===== src/rtl/iram_pkg.sv =====
// Shared IRAM definitions: widths, loader state encoding and small data helpers
// used by the loader and its byte assembler.
package iram_pkg;

    localparam int IRAM_ADDR_W = 8;
    localparam int IRAM_DATA_W = 16;

    typedef enum logic [2:0] {
        ST_IDLE    = 3'd0,
        ST_GET_LEN = 3'd1,
        ST_GET_B0  = 3'd2,
        ST_GET_B1  = 3'd3,
        ST_WRITE   = 3'd4,
        ST_GET_CHK = 3'd5
    } loader_state_t;

    // States in which the loader is willing to take a byte from the stream.
    function automatic logic is_rx_state(input loader_state_t st);
        logic rx;
        case (st)
            ST_GET_LEN: rx = 1'b1;
            ST_GET_B0:  rx = 1'b1;
            ST_GET_B1:  rx = 1'b1;
            ST_GET_CHK: rx = 1'b1;
            default:    rx = 1'b0;
        endcase
        return rx;
    endfunction

    function automatic logic [IRAM_DATA_W-1:0] pack_word(input logic [7:0] first_b,
                                                         input logic [7:0] second_b,
                                                         input logic       hi_first);
        logic [IRAM_DATA_W-1:0] w;
        if (hi_first) begin
            w = {first_b, second_b};
        end else begin
            w = {second_b, first_b};
        end
        return w;
    endfunction

    function automatic logic [7:0] xor_accum(input logic [7:0] acc, input logic [7:0] b);
        return acc ^ b;
    endfunction

endpackage


===== src/rtl/iram_loader_byte_pack.sv =====
// Two-byte to 16-bit word assembler with selectable byte order; with
// IRAM_LOADER_CHECKSUM_EN it also keeps a running XOR of every data byte.
module byte_pack
    import iram_pkg::*;
#(
    parameter int HI_FIRST = 1
) (
    input  logic                   clk,
    input  logic                   rst,
    input  logic                   clr,
    input  logic                   b0_en,
    input  logic                   b1_en,
    input  logic [7:0]             byte_in,
    output logic [IRAM_DATA_W-1:0] word
`ifdef IRAM_LOADER_CHECKSUM_EN
   ,output logic [7:0]             chk_xor
`endif
);

    logic [7:0]             first_r;
    logic [IRAM_DATA_W-1:0] word_r;

    // Hold the first byte of a word, then form the word when the second arrives.
    always_ff @(posedge clk) begin
        if (rst) begin
            first_r <= 8'h00;
            word_r  <= 16'h0000;
        end else begin
            if (clr) begin
                first_r <= 8'h00;
            end else if (b0_en) begin
                first_r <= byte_in;
            end else begin
                first_r <= first_r;
            end
            if (b1_en) begin
                word_r <= pack_word(first_r, byte_in, (HI_FIRST != 0));
            end else begin
                word_r <= word_r;
            end
        end
    end

    assign word = word_r;

`ifdef IRAM_LOADER_CHECKSUM_EN
    logic [7:0] xor_r;

    // Running XOR over all data bytes of the current image.
    always_ff @(posedge clk) begin
        if (rst) begin
            xor_r <= 8'h00;
        end else if (clr) begin
            xor_r <= 8'h00;
        end else if (b0_en || b1_en) begin
            xor_r <= xor_accum(xor_r, byte_in);
        end else begin
            xor_r <= xor_r;
        end
    end

    assign chk_xor = xor_r;
`endif

endmodule


===== src/rtl/iram_loader.sv =====
// IRAM write-side loader: takes a length-prefixed byte stream, packs 16-bit words and
// writes them at consecutive addresses while holding the CPU. Option: IRAM_LOADER_CHECKSUM_EN.
module iram_loader
    import iram_pkg::*;
#(
    parameter int ADDR_W    = IRAM_ADDR_W,
    parameter int BASE_ADDR = 0,
    parameter int HI_FIRST  = 1
) (
    input  logic                   clk,
    input  logic                   rst,
    input  logic                   load_start,
    input  logic [7:0]             rx_data,
    input  logic                   rx_valid,
    output logic                   rx_ready,
    output logic                   wea,
    output logic [ADDR_W-1:0]      iaddr,
    output logic [IRAM_DATA_W-1:0] idataout,
    output logic                   cpu_hold,
    output logic                   busy,
    output logic                   done,
    output logic                   err
);

    // Word counter must hold 2**ADDR_W as well as any 8-bit length.
    localparam int REM_W = ((ADDR_W > 8) ? ADDR_W : 8) + 1;

    loader_state_t     state_r;
    loader_state_t     state_nxt_s;
    logic [ADDR_W-1:0] addr_r;
    logic [REM_W-1:0]  rem_r;
    logic [REM_W-1:0]  rem_load_s;
    logic              rx_ready_r;
    logic              wea_r;
    logic              busy_r;
    logic              cpu_hold_r;
    logic              done_r;
    logic              err_r;

    logic              xfer_s;
    logic              start_s;
    logic              len_en_s;
    logic              b0_en_s;
    logic              b1_en_s;
    logic              wr_s;
    logic              fin_ok_s;
    logic              fin_err_s;
`ifdef IRAM_LOADER_CHECKSUM_EN
    logic [7:0]        chk_xor_s;
`endif

    assign xfer_s     = rx_valid & rx_ready_r;
    assign rem_load_s = (rx_data == 8'd0) ? (REM_W'(1) << ADDR_W) : REM_W'(rx_data);

    byte_pack #(
        .HI_FIRST (HI_FIRST)
    ) u_byte_pack (
        .clk     (clk),
        .rst     (rst),
        .clr     (start_s),
        .b0_en   (b0_en_s),
        .b1_en   (b1_en_s),
        .byte_in (rx_data),
        .word    (idataout)
`ifdef IRAM_LOADER_CHECKSUM_EN
       ,.chk_xor (chk_xor_s)
`endif
    );

    // Next-state decode and one-cycle control strobes.
    always_comb begin
        state_nxt_s = state_r;
        start_s     = 1'b0;
        len_en_s    = 1'b0;
        b0_en_s     = 1'b0;
        b1_en_s     = 1'b0;
        wr_s        = 1'b0;
        fin_ok_s    = 1'b0;
        fin_err_s   = 1'b0;
        case (state_r)
            ST_IDLE: begin
                if (load_start) begin
                    state_nxt_s = ST_GET_LEN;
                    start_s     = 1'b1;
                end else begin
                    state_nxt_s = ST_IDLE;
                end
            end
            ST_GET_LEN: begin
                if (xfer_s) begin
                    state_nxt_s = ST_GET_B0;
                    len_en_s    = 1'b1;
                end else begin
                    state_nxt_s = ST_GET_LEN;
                end
            end
            ST_GET_B0: begin
                if (xfer_s) begin
                    state_nxt_s = ST_GET_B1;
                    b0_en_s     = 1'b1;
                end else begin
                    state_nxt_s = ST_GET_B0;
                end
            end
            ST_GET_B1: begin
                if (xfer_s) begin
                    state_nxt_s = ST_WRITE;
                    b1_en_s     = 1'b1;
                end else begin
                    state_nxt_s = ST_GET_B1;
                end
            end
            ST_WRITE: begin
                wr_s = 1'b1;
                if (rem_r == REM_W'(1)) begin
`ifdef IRAM_LOADER_CHECKSUM_EN
                    state_nxt_s = ST_GET_CHK;
`else
                    state_nxt_s = ST_IDLE;
                    fin_ok_s    = 1'b1;
`endif
                end else begin
                    state_nxt_s = ST_GET_B0;
                end
            end
            ST_GET_CHK: begin
`ifdef IRAM_LOADER_CHECKSUM_EN
                if (xfer_s) begin
                    state_nxt_s = ST_IDLE;
                    if (rx_data == chk_xor_s) begin
                        fin_ok_s = 1'b1;
                    end else begin
                        fin_err_s = 1'b1;
                    end
                end else begin
                    state_nxt_s = ST_GET_CHK;
                end
`else
                state_nxt_s = ST_IDLE;
`endif
            end
            default: begin
                state_nxt_s = ST_IDLE;
            end
        endcase
    end

    // State, handshake/write strobes and status flags, all registered.
    always_ff @(posedge clk) begin
        if (rst) begin
            state_r    <= ST_IDLE;
            rx_ready_r <= 1'b0;
            wea_r      <= 1'b0;
            busy_r     <= 1'b0;
            cpu_hold_r <= 1'b0;
            done_r     <= 1'b0;
            err_r      <= 1'b0;
        end else begin
            state_r    <= state_nxt_s;
            rx_ready_r <= is_rx_state(state_nxt_s);
            wea_r      <= (state_nxt_s == ST_WRITE);
            if (start_s) begin
                busy_r     <= 1'b1;
                cpu_hold_r <= 1'b1;
                done_r     <= 1'b0;
                err_r      <= 1'b0;
            end else if (fin_ok_s) begin
                busy_r     <= 1'b0;
                cpu_hold_r <= 1'b0;
                done_r     <= 1'b1;
            end else if (fin_err_s) begin
                busy_r     <= 1'b0;
                cpu_hold_r <= 1'b0;
                err_r      <= 1'b1;
            end else begin
                busy_r     <= busy_r;
                cpu_hold_r <= cpu_hold_r;
            end
        end
    end

    // Write address and words-remaining counter; the address wraps naturally.
    always_ff @(posedge clk) begin
        if (rst) begin
            addr_r <= ADDR_W'(BASE_ADDR);
            rem_r  <= {REM_W{1'b0}};
        end else begin
            if (start_s) begin
                addr_r <= ADDR_W'(BASE_ADDR);
            end else if (wr_s) begin
                addr_r <= addr_r + ADDR_W'(1);
            end else begin
                addr_r <= addr_r;
            end
            if (len_en_s) begin
                rem_r <= rem_load_s;
            end else if (wr_s) begin
                rem_r <= rem_r - REM_W'(1);
            end else begin
                rem_r <= rem_r;
            end
        end
    end

    assign rx_ready = rx_ready_r;
    assign wea      = wea_r;
    assign iaddr    = addr_r;
    assign busy     = busy_r;
    assign cpu_hold = cpu_hold_r;
    assign done     = done_r;
    assign err      = err_r;

endmodule

===== config.mk =====
export PLATFORM = asap7
export DESIGN_NAME = iram_loader
export DESIGN_NICKNAME = d
export VERILOG_FILES = /design/src/rtl/iram_pkg.sv /design/src/rtl/iram_loader_byte_pack.sv /design/src/rtl/iram_loader.sv
export SDC_FILE = /design/constraint.sdc
export NUM_CORES = 1
export LEC_CHECK = 0
export ABC_AREA = 1
export BUFFER_PORTS_ARGS = -buffer_cell BUFx2_ASAP7_75t_R
export CORE_MARGIN = 1
export CORE_UTILIZATION = 52
export CORNER = WC
export DETAILED_ROUTE_END_ITERATION = 10
export GPL_ROUTABILITY_DRIVEN = 0
export GPL_TIMING_DRIVEN = 0
export PLACE_DENSITY = 0.71
export SYNTH_ARGS = -nofsm -noshare
export SYNTH_HDL_FRONTEND = slang
export SYNTH_SLANG_ARGS = --single-unit

===== constraint.sdc =====
# times in ps, capacitances in fF
create_clock -name clk -period 1000 [get_ports clk]
set_clock_uncertainty 15 [all_clocks]
set_input_delay 150 -clock clk [delete_from_list [all_inputs] [get_ports clk]]
set_output_delay 150 -clock clk [all_outputs]
set_load 1 [all_outputs]

==> impl_metrics.tcl, run 1 <==
set metrics [dict create \
    wl_per_cell_um 1.52 \
    period_share_pct 44.7 \
    drv_slew 0 \
    setup_viol 0 \
    cts_sinks 47 \
    fin_util_pct 62.1 \
    min_path_cells 2 \
    viasPerCell 5.90 \
    power.leakage_nw 643 \
    die_x_um 10.3 \
    die-area_um2 106 \
    path_class "register to primary output" \
    wl_um 588 \
    power_switching_share_pct 25.4 \
    drive_gt1_share_pct 37.0 \
    ctsResizeCount 0 \
    finalHoldViolCount 0 \
    worst_slack_ps 553 \
    seq_area_frac_synth_pct 38.4 \
    p_clk_share_pct 34.8 \
    whs_endpoint "cpu_hold" \
    drc_errors 0 \
    hold_start "rst" \
    worstMarginPinSlew_ps 97.4 \
    clock_path_buffers 2 \
    grt_pass1_vias 2203 \
    critPathTopFamily "flip-flops" \
    synth_fp_nets 292 \
    maxCapViolCount 0 \
    max-slew-margin-rel_pct 69.5 \
    synth-main-ff-cell "DFFHQNx1" \
    layout_common_cells "BUFx2 (53), INVx1 (47), DFFHQNx1 (47)" \
    power_frac_seq_pct 54.9 \
    gr-total-overflow 0 \
    mostFrequentLayoutCell "BUFx2" \
    grt_first_pass_wirelength_um 990 \
    cp.required_ps 835 \
    cp-start-kind "register" \
    status "complete, no violations" \
    initialDrtViolationCount 31 \
    cp_slowest_cell "DFFHQNx1" \
    cp-end-kind "primary output" \
    synthCells 280 \
    min_path_type "input pin to register" \
    io_pins 42 \
    grtUsageTotal_pct 7.10 \
    ir_drop_uv 699 \
    h-tree-depth 2 \
    postSynthAreaPerCell_um2 0.127 \
    cts_root_buffer "BUFx2" \
    hold_buffers 0 \
    initial_core_util_pct 53.7 \
    r2r_setup_slack_ps 572 \
    nets 338 \
    cellPowerDensity_mw_per_mm2 2000 \
    crit_path_max_fanout 3 \
    portBuffers 39 \
    timing.rr.end "u_byte_pack.first_r[0]" \
    hpwl_um 459 \
    path_clk_slew_ps 76 \
    vias 2285 \
    fmax_mhz 2240 \
    placed_cell_area_um2 40.3 \
    path_cells "INVx1 > BUFx2" \
    grt_max_degree 17 \
    ant_nets 0 \
    rows 30 \
    fp.dieH_um 10.3 \
    power_frac_comb_pct 10.3 \
    ys_ff_latch 47 \
    area_growth_syn_to_layout_pct 15.7 \
    placed_cells 379 \
    p_sw_uw 20.9 \
    synth_cell_types 33 \
    min_period_ps 447 \
    post_cts.repair.setup_buffers 0 \
    yosys_warnings 1 \
    cp_num_buf_inv 2 \
    internal_power_uw 60.9 \
    cts_tree "built" \
    fin_setup_tns_ps 0 \
    drtPass1Iterations 2 \
    design_area_um2 41.3 \
    rsz0062_at_grt "false" \
    r2r_start "state_r[0]" \
    syn-cell-area_um2 35.7 \
    core_area_um2 66.5 \
    async_flop_share_pct 0 \
    cpPeakStageDelay_ps 113 \
    insertion_delay_ps 88 \
    arrival_ps 282 \
    pre_cts_slack_ps 533 \
    reg2regPathDepth 7 \
    cts_inserted_buffers 5 \
    fin_cells 387 \
    antenna_cells 0 \
]
## worst max path at each step
stage / from / endpoint / slack [ps] / cells after the start
after floorplan: rst / u_byte_pack.first_r[0] / 574 / 7
after global placement: rx_valid / rem_r[7] / 535 / 8
after detailed placement: rx_valid / rem_r[7] / 533 / 8
after CTS: wea / wea / 551 / 2
after global routing: wea / wea / 539 / 2
final: iaddr[4] / iaddr[4] / 553 / 2
## through the flow
| stage | power (mW) | hold slack, ps |
|---|---|---|
| after global routing | 0.0848 | 67.0 |
| after global placement | 0.0555 | 81.6 |
| after CTS | 0.0828 | 68.8 |
| final | 0.0825 | 71.2 |
| after floorplan | 0.0538 | 79.7 |
| after detailed placement | 0.0556 | 82.4 |
## kinds of logic (layout without fill, tap and decap cells)
logic type	after synthesis	count (layout)	synth area share, %
compound gates	78	78	24.2
xor+xnor	3	3	1.35
buf+inv	78	125	15.6
flops	47	47	38.4
other cells	1	1	0.123
simple gates	73	73	20.4
## routing by layer
layer	wire, µm	up-vias	global-route usage [%]
M1	-	982	-
M6	0	0	0
M7	0	-	0
M2	254	1187	16.1
M5	26	0	2.80
M4	28	31	2.13
M3	278	85	13.6
## registers in the layout, summed over array words and instances (netlist names)
| signal | count |
|---|---|
| state_r | 2 |
| u_byte_pack.word | 16 |
| cpu_hold | 1 |
| rx_ready | 1 |
| iaddr | 8 |
| done | 1 |
| wea | 1 |
| rem_r | 9 |
| u_byte_pack.first_r | 8 |
## cell usage after synthesis, types with 5 or more instances
master | count | area (µm²)
BUFx6f | 11 | 1.60
AOI21x1 | 23 | 2.68
OAI21x1 | 6 | 0.700
DFFHQNx1 | 47 | 13.7
NOR2x1 | 15 | 1.31
AND4x1 | 5 | 0.510
OA211x2 | 16 | 1.87
NAND2x1 | 22 | 1.92
AND2x2 | 5 | 0.437
AO21x1 | 16 | 1.40
BUFx3 | 5 | 0.437
INVx1 | 47 | 2.06
BUFx2 | 9 | 0.656
AND3x1 | 13 | 1.14
OA21x2 | 11 | 1.12
## cell type report
cell class / instances / area (µm²)
Tie cell: 1 / 0.0437
Clock buffer: 6 / 0.802
Buffer: 27 / 3.22
Timing Repair Buffer: 39 / 2.84
Tap cell: 60 / 1.75
Inverter: 51 / 2.35
Clock inverter: 2 / 0.204
Sequential cell: 47 / 13.7
Fill cell: 387 / 25.2
Multi-Input combinational cell: 154 / 16.4
## power by group through the flow
| stage | combinational (mW) | clock (mW) | sequential, mW |
|---|---|---|---|
| 6_report | 0.00849 | 0.0287 | 0.0453 |
| 5_1_grt | 0.00891 | 0.0305 | 0.0454 |
| 4_1_cts | 0.00852 | 0.0291 | 0.0453 |
| 3_5_place_dp | 0.00850 | 0 | 0.0471 |
| 3_3_place_gp | 0.00846 | 0 | 0.0471 |
| 2_1_floorplan | 0.00676 | 0 | 0.0470 |
Note: power is estimated with default switching activity, not from simulation.
==> run 2, diff against run 1 <==
--- a/config.mk
+++ b/config.mk
@@ -5,7 +5,7 @@
 export SDC_FILE = /design/constraint.sdc
 export NUM_CORES = 1
 export LEC_CHECK = 0
-export ABC_AREA = 1
+export ABC_AREA = 0
 export BUFFER_PORTS_ARGS = -buffer_cell BUFx2_ASAP7_75t_R
 export CORE_MARGIN = 1
 export CORE_UTILIZATION = 52
@@ -13,7 +13,7 @@
 export DETAILED_ROUTE_END_ITERATION = 10
 export GPL_ROUTABILITY_DRIVEN = 0
 export GPL_TIMING_DRIVEN = 0
-export PLACE_DENSITY = 0.71
+export PLACE_DENSITY = 0.74
 export SYNTH_ARGS = -nofsm -noshare
 export SYNTH_HDL_FRONTEND = slang
 export SYNTH_SLANG_ARGS = --single-unit
==> constraint.sdc (replaced) <==
# times in ps, capacitances in fF
create_clock -name clk -period 400 [get_ports clk]
set_clock_uncertainty 15 [all_clocks]
set_input_delay 60 -clock clk [delete_from_list [all_inputs] [get_ports clk]]
set_output_delay 60 -clock clk [all_outputs]
set_load 1 [all_outputs]
==> run 2 against run 1 <==
Against the previous run: wire length rose by 9.4%; first-iteration DRC count up 19%; via count grew 10%; critical path depth increased by 4; global-route usage grew 0.16 points; clock power grew 100%; die area about the same; critical path type is now register to register; critical endpoint is now u_byte_pack.first_r[7].
==> impl_metrics.tcl, run 2 <==
set metrics [dict create \
    cts_tree "built" \
    placed_cells 375 \
    syn-cell-area_um2 35.7 \
    insertion_delay_ps 84 \
    ant_nets 0 \
    drtPass1Iterations 2 \
    grt_max_degree 17 \
    cts_root_buffer "BUFx2" \
    ys_ff_latch 47 \
    cp-start-kind "register" \
    whs_ps 20.3 \
    rows 30 \
    grt_pass1_vias 2391 \
    synth_fp_nets 287 \
    drive_gt1_share_pct 49.3 \
    yosysMostFrequentCell "DFFHQNx1" \
    post_synth_main_area_contributors "DFFHQNx1 (38%), OA211x2 (8.8%), BUFx6f (7.4%)" \
    die-area_um2 106 \
    synthCells 275 \
    synth_cell_types 34 \
    design_area_um2 42.6 \
    wl_um 643 \
    initialDrtViolationCount 37 \
    wl_per_cell_um 1.60 \
    power.leakage_nw 689 \
    drc_errors 0 \
    viasPerCell 6.28 \
    fmax_mhz 2520 \
    die_x_um 10.3 \
    mostFrequentLayoutCell "BUFx2" \
    worst_slack_ps 3.71 \
    cellPowerDensity_mw_per_mm2 4590 \
    cp.required_ps 473 \
    synth-main-ff-cell "DFFHQNx1" \
    pre_cts_slack_ps -18.1 \
    io_pins 42 \
    largest_register_ffs 16 \
    maxCapViolCount 0 \
    postSynthAreaPerCell_um2 0.130 \
    grt_first_pass_wirelength_um 1030 \
    min_path_type "input pin to register" \
    max-slew-margin-rel_pct 64.8 \
    grtUsageTotal_pct 7.26 \
    antenna_cells 0 \
    initial_core_util_pct 53.6 \
    cts_inserted_buffers 5 \
    nets 352 \
    fin_cells 401 \
    core_area_um2 66.5 \
    crit_path_max_fanout 10 \
    setup_viol 0 \
    synth_top_area_share_pct 38.4 \
    arrival_ps 469 \
    drv_slew 0 \
    async_flop_share_pct 0 \
    status "complete, no violations" \
    ir_drop_uv 1860 \
    h-tree-depth 2 \
    hpwl_um 469 \
    netlist_top_cells_count "DFFHQNx1 (47), INVx1 (38), OA211x2 (27), NAND2x1 (23), BUFx6f (18)" \
    cp-end-kind "register" \
    area_growth_syn_to_layout_pct 19.5 \
    placed_cell_area_um2 40.3 \
    vias 2520 \
    clock_path_buffers 2 \
    total_power_uw 196 \
    fin_util_pct 64.1 \
    yosys_warnings 1 \
    finalHoldViolCount 0 \
    fin_setup_tns_ps 0 \
    cts_sinks 47 \
    worstMarginPinSlew_ps 113 \
    gr-total-overflow 0 \
    seq_area_frac_synth_pct 38.4 \
    min_period_ps 396 \
    portBuffers 40 \
    fp.dieH_um 10.3 \
    layout_common_cells "BUFx2 (78), DFFHQNx1 (47), INVx1 (36)" \
    period_share_pct 99.1 \
    path_clk_slew_ps 67 \
    synth_area_leader_cell "DFFHQNx1" \
    path_class "register to register" \
]
## run 2: changes by cell type in the layout (fill, tap and decap cells not counted), moves of 11 or more
cell | previous run | this run
BUFx2 | 53 | 78
AOI21x1 | 23 | 6
AO21x1 | 16 | 4
INVx1 | 47 | 36
NOR2x1 | 15 | 4
OA211x2 | 16 | 27
## run 2: final cells by class
| type | count | area, µm² |
|---|---|---|
| Tap cell | 60 | 1.75 |
| Inverter | 40 | 1.84 |
| Clock inverter | 1 | 0.0729 |
| Sequential cell | 47 | 13.7 |
| Fill cell | 388 | 23.9 |
| Buffer | 41 | 4.42 |
| Tie cell | 1 | 0.0437 |
| Timing Repair Buffer | 60 | 4.49 |
| Multi-Input combinational cell | 144 | 15.6 |
| Clock buffer | 7 | 0.685 |
## run 2: cell families (layout without fill, tap and decap cells)
logic type | after synthesis | in the layout | synth area share (%)
other cells | 1 | 1 | 0.123
buf+inv | 83 | 149 | 18.4
flops | 47 | 47 | 38.4
simple gates | 83 | 83 | 22.0
compound gates | 55 | 55 | 18.3
xor+xnor | 6 | 6 | 2.74
## run 2: per-layer routing
metal	routed length [µm]	vias up	global-route usage, %
M7	0	-	0
M6	0	0	0
M5	22	0	2.34
M4	44	25	2.47
M3	322	112	14.7
M2	253	1353	15.8
M1	-	1030	-
## run 2: final timing paths
| check | startpoint | to | slack, ps | depth (start not counted) |
|---|---|---|---|---|
| max | state_r[0] | u_byte_pack.first_r[7] | 4 | 6 |
| max reg2reg | state_r[0] | u_byte_pack.first_r[7] | 4 | 6 |
| min | load_start | cpu_hold | 20 | 3 |
| min reg2reg | iaddr[2] | iaddr[2] | 85 | 2 |
## run 2: report_power, final
group          internal [mW]  leakage [nW]  switching [mW]
Sequential             0.111           119         0.00179
Combinational         0.0116           557          0.0120
Clock                 0.0228          11.9          0.0354
## run 2: worst max-delay path, stage by stage, from the launching register on
cell and delay (ps):
DFFHQNx1 118, AND2x4 51, AND3x2 55, NOR2x2 30, BUFx6f 42, OA211x2 60, BUFx6f 27
## run 2: what timing repair did
action / 4_1_cts / 5_1_grt
hold buffers: 3 / 0
pin swaps: 3 / 9
setup buffers: 7 / 9
cloned: 0 / 1
resized for setup: 6 / 5
setup endpoints to repair: 18 / 19
endpoints found under the hold margin: 3 / 0
==> run 3, diff against run 2 <==
==> constraint.sdc (replaced) <==
# times in ps, capacitances in fF
create_clock -name clk -period 360 [get_ports clk]
set_clock_uncertainty 15 [all_clocks]
set_input_delay 54 -clock clk [delete_from_list [all_inputs] [get_ports clk]]
set_output_delay 54 -clock clk [all_outputs]
set_load 1 [all_outputs]
==> run 3 against run 2 <==
Against the previous run: the run now ends with negative setup slack unresolved; sequential share of layout area decreased by 1.9 points; clock power decreased by 4.5%; critical path type unchanged; total power increased by 9.8%; wire length increased by 14%; largest cell class unchanged; fmax increased by 1.4%; cell count increased by 3.0%; combinational power increased by 39%; setup slack got worse by 34 ps; design area increased by 6.1%.
==> impl_metrics.tcl, run 3 (same netlist as run 2, synthesis figures left out) <==
set metrics [dict create \
    rsz0062_at_grt "true" \
    rows 30 \
    hpwl_um 451 \
    initial_core_util_pct 53.6 \
    portBuffers 40 \
    clock_path_buffers 2 \
    min_path_type "input pin to register" \
    min_period_ps 391 \
    period_share_pct 109 \
    grt_first_pass_wirelength_um 1130 \
    arrival_ps 451 \
    wl_um 734 \
    status "finished with violations" \
    power.leakage_nw 741 \
    fp.dieH_um 10.3 \
    ir_drop_uv 1500 \
    crit_path_max_fanout 4 \
    cts_root_buffer "BUFx2" \
    drv_slew 0 \
    nets 364 \
    fin_util_pct 68.0 \
    cts_tree "built" \
    mostFrequentLayoutCell "BUFx2" \
    whs_ps 10.2 \
    cts_inserted_buffers 5 \
    drtPass1Iterations 3 \
    maxCapViolCount 0 \
    grtUsageTotal_pct 8.06 \
    core_area_um2 66.5 \
    path_class "register to register" \
    path_clk_slew_ps 71 \
    h-tree-depth 2 \
    finalHoldViolCount 0 \
    area_growth_syn_to_layout_pct 26.8 \
    gr-total-overflow 0 \
    antenna_cells 0 \
    io_pins 42 \
    insertion_delay_ps 87 \
    largest_register_ffs 16 \
    wl_per_cell_um 1.78 \
    cp-start-kind "register" \
    die_x_um 10.3 \
    layout_common_cells "BUFx2 (77), DFFHQNx1 (47), INVx1 (36)" \
    max-slew-margin-rel_pct 66.2 \
    cp.required_ps 420 \
    drive_gt1_share_pct 53.0 \
    drc_errors 0 \
    setup_viol 28 \
    violations "negative setup slack" \
    viasPerCell 6.37 \
    initialDrtViolationCount 50 \
    vias 2631 \
    worst_slack_ps -30.6 \
    worstMarginPinSlew_ps 108 \
    cellPowerDensity_mw_per_mm2 4750 \
    cp-end-kind "register" \
    die-area_um2 106 \
    cts_sinks 47 \
    fmax_mhz 2560 \
    ant_nets 0 \
    grt_max_degree 15 \
    grt_pass1_vias 2448 \
]
## run 3: layer usage
metal,global-route usage [%],up-vias,wire length (µm),share of wire [%]
M1,-,1054,-,-
M2,17.2,1386,275,37
M3,16.7,160,367,50
M4,2.28,31,64,8.7
M5,2.96,0,27,3.7
M6,0,0,0,0
M7,0,-,0,0
## run 3: final timing paths
| path | startpoint | endpoint | slack (ps) | cells after the start |
|---|---|---|---|---|
| max reg2reg | wea | iaddr[7] | -31 | 6 |
| min reg2reg | iaddr[6] | iaddr[6] | 86 | 2 |
| min | rx_data[0] | rem_r[0] | 10 | 4 |
| max | wea | iaddr[7] | -31 | 6 |
## run 3: final cells by class
cell class / count / area [µm²]
inverter: 40 / 1.84
sequential: 47 / 13.7
multi-input combinational: 145 / 16.6
clock buffer: 6 / 0.437
buffer: 18 / 2.29
timing repair buffer: 94 / 8.43
fill: 344 / 21.3
tie: 1 / 0.0437
tap: 60 / 1.75
clock inverter: 2 / 0.146
## run 3: critical path: stages, from the launching register on
cell and delay [ps]:
DFFHQNx1 103, BUFx6f 38, BUFx6f 27, OR4x1 55, OR5x1 88, XNOR2x1 22, AND2x2 32
## run 3: repair_timing
action | in CTS | in global routing
setup buffers | 33 | 7
hold buffers | 7 | 0
cloned | 5 | 3
endpoints found under the hold margin | 8 | 0
pin swaps | 33 | 21
gates resized for setup | 48 | 17
setup endpoints to repair | 45 | 45
## run 3: stage by stage
| stage | area, µm² | total power [mW] | setup TNS [ps] | setup WS (ps) | cells |
|---|---|---|---|---|---|
| global placement | 40.3 | 0.154 | -1074 | -51.5 | 375 |
| floorplan | 35.7 | 0.148 | -444 | -34.1 | 275 |
| global route | 45.2 | 0.220 | -694 | -40.8 | 413 |
| finish | 45.2 | 0.215 | -378 | -30.6 | 413 |
| CTS | 44.1 | 0.212 | -362 | -28.7 | 408 |
| detailed placement | 40.3 | 0.154 | -1063 | -50.9 | 375 |
## run 3: power by group
group          internal [mW]  leakage (nW)  switching (mW)
sequential             0.124           119         0.00174
clock                 0.0154          7.78          0.0403
combinational         0.0170           613          0.0159
total                  0.156           741          0.0579
